--- src/rtl/flag_jump_stage_pkg.sv ---
// Shared constants and helpers for the flag/jump stage: jump bit positions,
// special jump codes and the branch counter saturation value.
package flag_jump_stage_pkg;

    localparam int DATA_WIDTH = 16;

    localparam int J_GT = 0;
    localparam int J_EQ = 1;
    localparam int J_LT = 2;

    localparam logic [2:0]  JMP_NEVER  = 3'b000;
    localparam logic [2:0]  JMP_ALWAYS = 3'b111;
    localparam logic [15:0] CNT_MAX    = 16'hFFFF;

    typedef logic [2:0] jump_t;

    // Branch decision from the three condition bits and the derived flags.
    function automatic logic jump_take(input jump_t jmp, input logic zr, input logic ng);
        return (jmp[J_LT] & ng) | (jmp[J_EQ] & zr) | (jmp[J_GT] & ~zr & ~ng);
    endfunction

endpackage

--- src/rtl/flag_jump_stage_if.sv ---
// Valid/ready bus between the ALU side, the flag/jump stage and the PC stage.
interface flag_jump_stage_if #(
    parameter int WIDTH = 16
);
    logic             in_valid;
    logic             in_ready;
    logic [WIDTH-1:0] alu_out;
    logic [2:0]       jump;
    logic             flags_we;
    logic             out_valid;
    logic             out_ready;
    logic             pc_load;

    modport master (
        output in_valid, alu_out, jump, flags_we, out_ready,
        input  in_ready, out_valid, pc_load
    );

    modport slave (
        input  in_valid, alu_out, jump, flags_we, out_ready,
        output in_ready, out_valid, pc_load
    );
endinterface

--- src/rtl/flag_jump_stage_nz16.sv ---
// Combinational nonzero detect: OR reduction of every bit of a WIDTH-bit word.
module nz16 #(
    parameter int WIDTH = 16
) (
    input  logic [WIDTH-1:0] data,
    output logic             nonzero
);
    logic [WIDTH-1:0] chain;

    assign chain[0] = data[0];

    genvar gi;
    generate
        for (gi = 1; gi < WIDTH; gi++) begin : g_or
            assign chain[gi] = chain[gi-1] | data[gi];
        end
    endgenerate

    assign nonzero = chain[WIDTH-1];
endmodule

--- src/rtl/flag_jump_stage.sv ---
// Two-stage status/branch pipeline: derives zr/ng from the ALU result, commits
// the flags as an entry leaves S1, and presents pc_load to the PC stage.
module flag_jump_stage
    import flag_jump_stage_pkg::*;
#(
    parameter int WIDTH = DATA_WIDTH
) (
    input  logic              clk,
    input  logic              rst,
    flag_jump_stage_if.slave  bus,
    output logic              zr_q,
    output logic              ng_q,
    output logic [15:0]       taken_cnt
);
    logic             s1_valid;
    logic [WIDTH-1:0] s1_data;
    jump_t            s1_jump;
    logic             s1_we;
    logic             s2_valid;
    logic             s2_pc_load;

    logic nonzero;
    logic zr;
    logic ng;
    logic take;
    logic s2_adv;
    logic accept;
    logic consume;

    nz16 #(.WIDTH(WIDTH)) u_nz16 (
        .data    (s1_data),
        .nonzero (nonzero)
    );

    assign zr   = ~nonzero;
    assign ng   = s1_data[WIDTH-1];
    assign take = jump_take(s1_jump, zr, ng);

    assign s2_adv       = ~s2_valid | bus.out_ready;
    assign bus.in_ready = ~s1_valid | s2_adv;
    assign accept       = bus.in_valid & bus.in_ready;

    assign bus.out_valid = s2_valid;
    assign bus.pc_load   = s2_valid & s2_pc_load;
    assign consume       = s2_valid & bus.out_ready;

    always_ff @(posedge clk or posedge rst) begin
        if (rst) begin
            s1_valid   <= 1'b0;
            s1_data    <= '0;
            s1_jump    <= JMP_NEVER;
            s1_we      <= 1'b0;
            s2_valid   <= 1'b0;
            s2_pc_load <= 1'b0;
            zr_q       <= 1'b0;
            ng_q       <= 1'b0;
            taken_cnt  <= '0;
        end else begin
            if (accept) begin
                s1_valid <= 1'b1;
                s1_data  <= bus.alu_out;
                s1_jump  <= bus.jump;
                s1_we    <= bus.flags_we;
            end else if (s2_adv) begin
                s1_valid <= 1'b0;
            end

            // Flags are architectural at the S1->S2 move, independent of when the PC stage consumes.
            if (s2_adv) begin
                s2_valid   <= s1_valid;
                s2_pc_load <= s1_valid & take;
                if (s1_valid && s1_we) begin
                    zr_q <= zr;
                    ng_q <= ng;
                end
            end

            if (consume && s2_pc_load && (taken_cnt != CNT_MAX)) begin
                taken_cnt <= taken_cnt + 16'd1;
            end
        end
    end
endmodule
--- src/flat_wrapper.sv ---
// flat-port wrapper written by rule: the top's interface ports become plain ports
module flag_jump_stage_flat import flag_jump_stage_pkg::*;
#(
    parameter int WIDTH = DATA_WIDTH
)
  (clk, rst, zr_q, ng_q, taken_cnt, bus_in_valid, bus_alu_out, bus_jump, bus_flags_we, bus_out_ready, bus_in_ready, bus_out_valid, bus_pc_load);
  flag_jump_stage_if #(.WIDTH(WIDTH)) bus_i ();
  input  logic clk;
  input  logic rst;
  output logic zr_q;
  output logic ng_q;
  output logic [15:0] taken_cnt;
  input wire logic [$bits(bus_i.in_valid)-1:0] bus_in_valid;
  input wire logic [$bits(bus_i.alu_out)-1:0] bus_alu_out;
  input wire logic [$bits(bus_i.jump)-1:0] bus_jump;
  input wire logic [$bits(bus_i.flags_we)-1:0] bus_flags_we;
  input wire logic [$bits(bus_i.out_ready)-1:0] bus_out_ready;
  output wire logic [$bits(bus_i.in_ready)-1:0] bus_in_ready;
  output wire logic [$bits(bus_i.out_valid)-1:0] bus_out_valid;
  output wire logic [$bits(bus_i.pc_load)-1:0] bus_pc_load;
  assign bus_i.in_valid = bus_in_valid;
  assign bus_i.alu_out = bus_alu_out;
  assign bus_i.jump = bus_jump;
  assign bus_i.flags_we = bus_flags_we;
  assign bus_i.out_ready = bus_out_ready;
  assign bus_in_ready = bus_i.in_ready;
  assign bus_out_valid = bus_i.out_valid;
  assign bus_pc_load = bus_i.pc_load;
  flag_jump_stage #(.WIDTH(WIDTH)) u_core (.clk(clk), .rst(rst), .bus(bus_i), .zr_q(zr_q), .ng_q(ng_q), .taken_cnt(taken_cnt));
endmodule
--- config.mk ---
export PLATFORM = asap7
export DESIGN_NAME = flag_jump_stage_flat
export DESIGN_NICKNAME = d
export VERILOG_FILES = /design/src/rtl/flag_jump_stage_pkg.sv /design/src/rtl/flag_jump_stage_if.sv /design/src/rtl/flag_jump_stage_nz16.sv /design/src/rtl/flag_jump_stage.sv /design/src/flat_wrapper.sv
export SDC_FILE = /design/constraint.sdc
export NUM_CORES = 1
export LEC_CHECK = 0
export ABC_AREA = 1
export BUFFER_PORTS_ARGS = -buffer_cell BUFx2_ASAP7_75t_R
export CORE_ASPECT_RATIO = 1.5
export CORE_UTILIZATION = 44
export CORNER = TC
export CTS_BUF_LIST = BUFx4_ASAP7_75t_R
export DETAILED_ROUTE_END_ITERATION = 8
export GPL_TIMING_DRIVEN = 0
export PLACE_DENSITY_LB_ADDON = 0.08
export SLEW_MARGIN = 20
export SYNTH_ARGS = -nofsm -noshare
export SYNTH_HDL_FRONTEND = slang
export SYNTH_HIERARCHICAL = 1
export SYNTH_MINIMUM_KEEP_SIZE = 0
export SYNTH_SLANG_ARGS = --single-unit
--- constraint.sdc ---
# times in ps, capacitances in fF
create_clock -name clk -period 280 [get_ports clk]
set_clock_uncertainty 15 [all_clocks]
set_input_delay 14 -clock clk [delete_from_list [all_inputs] [get_ports clk]]
set_output_delay 14 -clock clk [all_outputs]
set_load 1 [all_outputs]
==> results_dict.tcl, run 1 <==
set metrics [dict create \
    status "complete, no violations" \
    wl_m3_um 392 \
    diodes 0 \
    io_pins 45 \
    period_minus_slack_ps 270 \
    cts_buffers 5 \
    core_um2 75.6 \
    synth_cell_types 24 \
    grt_pass1_wl_um 1090 \
    drt.antenna.violating_nets 0 \
    crit_path_end_kind "output pin" \
    clk_pin_slew_worst_paths_ps 26 \
    dieArea_um2 119 \
    nets 426 \
    gp_congestion 0.528 \
    start_util 0.459 \
    yosys_warnings 34 \
    dpl.hpwl_um 477 \
    rsz0062_at_grt "true" \
    path_cells "NOR2x2 > NAND2x2 > BUFx3 > BUFx2" \
    vias 2481 \
    seqPwrFrac 0.402 \
    clock_sinks 41 \
    grt_max_degree 23 \
    p_per_area_nw_per_um2 10800 \
    cts_max_level 2 \
    cpPeakStageDelay_ps 81 \
    die_w_um 9.25 \
    drt_wl_total_um 663 \
    cp_max_fo 10 \
    cp_data_required_time_ps 251 \
    wl_per_cell_um 1.38 \
    grt_use_total 0.0721 \
    p_leak_nw 33.8 \
    insertion_delay_ps 57 \
    clkPwrFrac 0.188 \
    fill_cells 457 \
    finalHoldViolCount 0 \
    postSynthCellCount 249 \
    drtPass1Iterations 2 \
    ir_worst_vdd_v 0.00387 \
    synth.area.top_cells "DFFASRHQNx1 (45%), NOR2x1 (8.3%), NAND2x1 (7.8%)" \
    syn_area_um2 34.7 \
    avgSynthCellArea_um2 0.139 \
    start_kind "flop" \
    power.switching_mw 0.193 \
    synth_top_area_frac 0.448 \
    internal-power_mw 0.319 \
    grt_pass1_vias 2471 \
    critPathTopFamily "flip-flops" \
    m2_length_um 203 \
    synth_seq_cells 41 \
    setup_viol 0 \
    tightestPinTransition_ps 87.6 \
    power_frac_comb 0.410 \
    maxCapViolCount 0 \
    critPathSlowestCell "DFFASRHQNx1" \
    clock.fmax_mhz 3700 \
    via_per_inst 5.16 \
    arrival_ps 241 \
    holdCritPathClass "primary input to flop" \
    first_iter_violations 12 \
    holdWs_ps 5.31 \
    seq_area_frac_synth 0.448 \
    port_buffers 43 \
    slew_viol_final 0 \
    synth_top_area_cell "DFFASRHQNx1" \
    critPathKind "flop to output pin" \
    m4_length_um 37 \
    crit_buf_inv 2 \
    core.rowCount 39 \
    slew_headroom 0.726 \
    cts_tree "done" \
    drive_gt1_frac 0.409 \
    fin_ws_ps 9.90 \
    grt_remaining_overflow 0 \
    p_total_mw 0.512 \
    drc 0 \
    cts_root_buf "BUFx4" \
    die_h_um 12.9 \
    area.growth.synth_to_final_pct 37.2 \
    post-place-ws_ps 4.72 \
    p_sw_frac 0.377 \
    post-route-period-util 0.965 \
    clk_path_buf_depth 2 \
    setup_tns_ps 0 \
]
## power groups by stage
stage               registers [mW]  clock network [mW]  logic (mW)
floorplan                    0.213                   0       0.130
global placement             0.216                   0       0.164
detailed placement           0.217                   0       0.166
CTS                          0.212              0.0978       0.179
global route                 0.208               0.102       0.223
finish                       0.206              0.0961       0.210
## logic make-up (layout without fill, tap and decap cells)
group / after synthesis / count (layout) / synth area share
AOI/OAI and AO/OA: 39 / 39 / 0.112
buffers and inverters: 48 / 162 / 0.0765
xor gates and xnor gates: 12 / 12 / 0.0555
and+or+nand+nor: 108 / 108 / 0.306
other: 1 / 41 / 0.00126
DFF: 41 / 41 / 0.448
## tightest hold or removal path, stage by stage
cell and delay [ps]:
BUFx2 15, BUFx2 17, BUFx2 17, AND3x1 15
AO21x1 17
## metal layers
metal / GRT usage / share of wire / vias up
M4: 0.0248 / 0.056 / 34
M7: 0 / 0 / -
M1: - / - / 1028
M5: 0.0279 / 0.045 / 0
M3: 0.176 / 0.59 / 90
M6: 0 / 0 / 0
M2: 0.119 / 0.31 / 1329
## layout by cell type, fill, tap and decap left out, drive strengths merged
cell	count
AND4	1
NOR3	2
AND2	4
OA21	5
XOR2	12
NAND3	2
TIEHI	41
DFFASRHQN	41
OAI21	10
INV	45
AOI21	2
AO21	21
OAI22	1
NOR2	39
NAND2	40
AND3	18
OR3	2
BUF	117
## final timing paths
path / from / to / slack [ps] / cells past startpoint
min reg2reg: u_core/s1_valid / u_core/bus.out_valid / 41 / 1
min in group asynchronous: rst / u_core/bus.out_valid / 9 / 6
min: bus_alu_out[8] / u_core/s1_data[8] / 5 / 5
max in group asynchronous: rst / u_core/s1_data[10] / 191 / 6
max: u_core/bus.out_valid / bus_in_ready / 10 / 4
max reg2reg: u_core/taken_cnt[11] / u_core/taken_cnt[0] / 12 / 6
## Yosys cell counts
master       count
AND2x2           4
AND3x1          18
AND4x1           1
AO21x1          21
AOI21x1          2
BUFx10           1
BUFx2            4
BUFx3            1
DFFASRHQNx1     41
INVx1           35
INVx11           1
INVx2            6
NAND2x1         31
NAND2x2          9
NAND3x1          2
NOR2x1          33
NOR2x2           6
NOR3x1           2
OA21x2           5
OAI21x1         10
OAI22x1          1
OR3x1            2
TIEHIx1          1
XOR2x2          12
## state kept, by name, summed over array words and instances (netlist names)
signal	count
u_core/ng_q	1
u_core/s1_jump	3
u_core/s2_pc_load	1
u_core/zr_q	1
u_core/s1_valid	1
u_core/s1_we	1
u_core/s1_data	16
u_core/taken_cnt	16
u_core/bus.out_valid	1
## per-stage QoR
step	cells	area (um^2)	util
3_3_place_gp	410	41.8	0.553
2_1_floorplan	289	36.4	-
3_5_place_dp	411	42.1	0.557
6_report	481	47.6	0.629
4_1_cts	471	46.7	0.617
5_1_grt	481	47.6	0.629
## cell type report
| type | count | area (um^2) | area share |
|---|---|---|---|
| flip-flops and latches | 41 | 15.5 | 0.327 |
| clock buffers | 5 | 0.510 | 0.0107 |
| plain buffers | 6 | 0.583 | 0.0123 |
| well taps | 78 | 2.27 | 0.0478 |
| inverters | 42 | 2.08 | 0.0438 |
| multi-input cells | 159 | 16.5 | 0.347 |
| tie cells | 41 | 1.79 | 0.0377 |
| clock inverters | 3 | 0.204 | 0.00429 |
| repair buffers | 106 | 8.09 | 0.170 |
## repair_timing
action / 4_1_cts / 5_1_grt
hold buffers: 50 / 0
setup endpoints to repair: 1 / 7
pin swaps: 1 / 4
setup buffers: 2 / 10
endpoints found under the hold margin: 42 / 0
resized for setup: 0 / 1
No activity file was read; power rests on OpenSTA's default activity.
==> inputs of run 2 (changes only) <==
- CORE_ASPECT_RATIO: 1.5 -> unset
==> results_dict.tcl, run 2 (synthesis results as in run 1) <==
set metrics [dict create \
    wl_per_cell_um 1.25 \
    core_um2 76.0 \
    grt_pass1_wl_um 1020 \
    rsz0062_at_grt "false" \
    cts_root_buf "BUFx4" \
    crit_top_cell "NAND2x2" \
    slew_headroom 0.777 \
    tightestPinTransition_ps 71.2 \
    insertion_delay_ps 56 \
    status "complete, no violations" \
    ir_worst_vdd_v 0.00281 \
    clkPwrFrac 0.178 \
    p_leak_nw 36.1 \
    dieArea_um2 118 \
    cts_tree "done" \
    placed_cell_area_um2 41.8 \
    diodes 0 \
    cts_buffers 5 \
    die_h_um 10.9 \
    critPathSlowestCell "DFFASRHQNx1" \
    finalHoldViolCount 0 \
    grt_remaining_overflow 0 \
    p_sw_frac 0.359 \
    grt_use_total 0.0650 \
    critPathKind "flop to flop" \
    final_common_cell "BUFx2" \
    maxCapViolCount 0 \
    fin_area_um2 48.5 \
    io_pins 45 \
    drt_wl_total_um 601 \
    cts_max_level 2 \
    reg_top3 "u_core/s1_data: 16 flops, u_core/taken_cnt: 16 flops, u_core/s1_jump: 3 flops" \
    grt_pass1_vias 2436 \
    p_total_mw 0.520 \
    vias 2515 \
    holdCritPathClass "primary input to flop" \
    drc 0 \
    cp_data_required_time_ps 304 \
    drtPass1Iterations 2 \
    period_minus_slack_ps 270 \
    seqPwrFrac 0.398 \
    drt.antenna.violating_nets 0 \
    critPathTopFamily "flip-flops" \
    clock_sinks 41 \
    crit_buf_inv 2 \
    final_cell_mix "BUFx2 (105), DFFASRHQNx1 (41), TIEHIx1 (41)" \
    start_kind "flop" \
    area.growth.synth_to_final_pct 39.8 \
    cp_max_fo 10 \
    die_w_um 10.9 \
    start_util 0.456 \
    clk_pin_slew_worst_paths_ps 23 \
    slew_viol_final 0 \
    dpl.hpwl_um 445 \
    drive_gt1_frac 0.431 \
    grt_max_degree 26 \
    setup_tns_ps 0 \
    power.switching_mw 0.187 \
    path_cells "NOR2x2 > NAND2x2 > BUFx3 > NAND2x2 > BUFx2 > OA21x2" \
    p_per_area_nw_per_um2 10700 \
    setup_viol 0 \
    core.rowCount 32 \
    clk_path_buf_depth 2 \
    nets 442 \
    post-route-period-util 0.964 \
    via_per_inst 5.22 \
    cpPeakStageDelay_ps 82 \
    clock.fmax_mhz 3700 \
    crit_path_end_kind "flop" \
    gp_congestion 0.511 \
    port_buffers 43 \
    first_iter_violations 20 \
    arrival_ps 294 \
    internal-power_mw 0.333 \
    power_frac_comb 0.424 \
]
-- run 2: cell count changes in the layout (fill, tap and decap cells not counted) --
cell | previous run | this run
BUFx16f | 0 | 1
BUFx3 | 13 | 21
BUFx4 | 5 | 6
INVx4 | 1 | 0
INVx2 | 9 | 8
BUFx2 | 97 | 105
BUFx12f | 1 | 0
-- run 2: worst paths after layout --
path | from | slack (ps) | to | cells after the start
min reg2reg | u_core/s1_valid | 42 | u_core/bus.out_valid | 1
max reg2reg | u_core/bus.out_valid | 10 | u_core/s1_we | 6
min in group asynchronous | rst | 12 | u_core/taken_cnt[8] | 6
max in group asynchronous | rst | 198 | u_core/s1_data[14] | 6
min | bus_alu_out[7] | 7 | u_core/s1_data[7] | 5
max | u_core/bus.out_valid | 10 | u_core/s1_we | 6
-- run 2: power groups by stage --
| stage | logic (mW) | registers [mW] | clock network [mW] |
|---|---|---|---|
| floorplan | 0.130 | 0.213 | 0 |
| global placement | 0.163 | 0.217 | 0 |
| detailed placement | 0.165 | 0.217 | 0 |
| CTS | 0.179 | 0.213 | 0.0946 |
| global route | 0.232 | 0.209 | 0.0993 |
| finish | 0.220 | 0.207 | 0.0925 |
-- run 2: area by class of cell --
cell class                      instances  area [um^2]
Fill cell                             459         27.6
Tap cell                               64         1.87
Timing Repair Buffer                  122         9.43
Clock buffer                            6        0.612
Multi-Input combinational cell        159         16.5
Buffer                                  6        0.583
Tie cell                               41         1.79
Inverter                               42         2.08
Clock inverter                          1       0.0583
Sequential cell                        41         15.5
-- run 2: stage by stage --
stage,hold slack (ps),cells,utilization,setup WS [ps]
3_5_place_dp,18.2,397,0.549,7.80
3_3_place_gp,26.2,396,0.545,8.19
5_1_grt,6.50,482,0.637,0.873
2_1_floorplan,9.67,289,-,22.9
4_1_cts,0.0839,462,0.614,4.07
6_report,7.18,482,0.637,9.94
-- run 2: what timing repair did --
item / in CTS / in global routing
setup buffers: 1 / 19
hold buffers: 57 / 1
pin swaps: 1 / 0
hold endpoints to repair: 61 / 2
resized for setup: 0 / 1
endpoints found under the setup margin: 1 / 18
-- run 2: per-layer routing --
metal,up-vias,wire [um],track usage
M1,1059,-,-
M2,1342,216,0.125
M3,84,322,0.142
M4,30,35,0.0211
M5,0,26,0.0281
M6,0,0,0
M7,-,0,0
-- run 2: worst register-to-register path, stage delays in order (launching register included) --
cell and delay, ps:
DFFASRHQNx1 82, NOR2x2 26, NAND2x2 13, BUFx3 28, NAND2x2 23, BUFx2 38
OA21x2 29
==> inputs of run 3 (changes only) <==
- BUFFER_PORTS_ARGS: -buffer_cell BUFx2_ASAP7_75t_R -> unset
- DONT_BUFFER_PORTS: unset -> 1
- clock period: 280 -> 310 ps (I/O delays scaled with it)
==> results_dict.tcl, run 3 (synthesis results as in run 1) <==
set metrics [dict create \
    power_frac_comb 0.353 \
    drtPass1Iterations 4 \
    via_per_inst 5.48 \
    drt_wl_total_um 603 \
    diodes 0 \
    fill_cells 438 \
    power.switching_mw 0.160 \
    fin_ws_ps 12.8 \
    drt.antenna.violating_nets 0 \
    slew_headroom 0.782 \
    grt_remaining_overflow 0 \
    port_buffers 0 \
    p_total_mw 0.426 \
    clk_path_buf_depth 2 \
    clkPwrFrac 0.197 \
    internal-power_mw 0.266 \
    slew_viol_final 0 \
    die_w_um 10.9 \
    final_cell_mix "BUFx2 (75), DFFASRHQNx1 (41), TIEHIx1 (41)" \
    cts_tree "done" \
    post-place-ws_ps 37.0 \
    cts_root_buf "BUFx4" \
    io_pins 45 \
    grt_use_total 0.0677 \
    cp_max_fo 10 \
    period_minus_slack_ps 297 \
    first_iter_violations 12 \
    start_util 0.456 \
    dieArea_um2 118 \
    drc 0 \
    grt_pass1_vias 2372 \
    setup_viol 0 \
    rsz0062_at_grt "false" \
    area.growth.synth_to_final_pct 28.5 \
    cts_buffers 5 \
    wl_per_cell_um 1.39 \
    grt_pass1_wl_um 1060 \
    grt_max_degree 17 \
    p_per_area_nw_per_um2 9560 \
    ir_worst_vdd_v 0.00234 \
    seqPwrFrac 0.449 \
    cp_data_required_time_ps 334 \
    p_sw_frac 0.376 \
    dpl.hpwl_um 458 \
    start_kind "flop" \
    core_um2 76.0 \
    maxCapViolCount 0 \
    insertion_delay_ps 56 \
    vias 2372 \
    core.rowCount 32 \
    arrival_ps 321 \
    cts_max_level 2 \
    final_common_cell "BUFx2" \
    crit_path_end_kind "flop" \
    setup_tns_ps 0 \
    status "complete, no violations" \
    cts_resized 0 \
    clock.fmax_mhz 3360 \
    nets 393 \
    die_h_um 10.9 \
    clock_sinks 41 \
    post-route-period-util 0.959 \
    drive_gt1_frac 0.352 \
    holdCritPathClass "primary input to flop" \
    p_leak_nw 30.5 \
    gp_congestion 0.514 \
    tightestPinTransition_ps 69.6 \
    critPathKind "flop to flop" \
    reg_top3 "u_core/s1_data: 16 flops, u_core/taken_cnt: 16 flops, u_core/s1_jump: 3 flops" \
    clk_pin_slew_worst_paths_ps 24 \
    finalHoldViolCount 0 \
    fin_util 0.586 \
]
==> run 3: changes by cell type in the layout (fill, tap and decap cells not counted), sizes merged <==
cell	before	now
BUF	134	85
==> run 3: cell type report <==
cell class | count | area, um^2 | share of cell area
plain buffers | 6 | 0.583 | 0.0131
clock buffers | 6 | 0.612 | 0.0137
clock inverters | 1 | 0.0583 | 0.00131
inverters | 42 | 2.08 | 0.0468
multi-input cells | 159 | 16.4 | 0.369
flip-flops and latches | 41 | 15.5 | 0.349
well taps | 64 | 1.87 | 0.0419
tie cells | 41 | 1.79 | 0.0402
repair buffers | 73 | 5.58 | 0.125
==> run 3: timing repair <==
item	in CTS	in global routing
setup buffers	0	0
hold endpoints to repair	69	0
hold buffers	71	0
==> run 3: per-stage QoR <==
stage	area, um^2	hold WS [ps]	std cells
2_1_floorplan	36.4	11.2	289
3_3_place_gp	38.3	11.2	353
3_5_place_dp	38.7	-4.32	355
4_1_cts	44.6	6.77	433
5_1_grt	44.6	7.60	433
6_report	44.6	9.02	433
==> run 3: power by group through the flow <==
stage	clock network, mW	registers (mW)	logic (mW)
floorplan	0	0.192	0.117
global route	0.0899	0.194	0.160
CTS	0.0858	0.192	0.151
finish	0.0841	0.191	0.151
detailed placement	0	0.196	0.129
global placement	0	0.196	0.126
==> run 3: final timing paths <==
| check | endpoint | slack (ps) | startpoint | depth (start not counted) |
|---|---|---|---|---|
| max | u_core/s1_data[8] | 13 | u_core/bus.out_valid | 7 |
| min | u_core/s1_data[9] | 9 | bus_alu_out[9] | 5 |
| max reg2reg | u_core/s1_data[8] | 13 | u_core/bus.out_valid | 7 |
| min reg2reg | u_core/bus.out_valid | 42 | u_core/s1_valid | 1 |
| max in group asynchronous | u_core/s1_data[1] | 200 | rst | 7 |
| min in group asynchronous | u_core/ng_q | 15 | rst | 6 |
==> run 3: worst max-delay path, stage by stage (launching register included) <==
cell	delay [ps]
DFFASRHQNx1	76
NOR2x1	34
NAND2x2	36
BUFx3	37
AND3x1	29
BUFx2	18
AO21x1	14
BUFx2	17
==> run 3: layer usage <==
layer,wire length [um],track usage
M4,40,0.0231
M3,319,0.152
M6,0,0
M5,24,0.0205
M7,0,0
M2,219,0.132
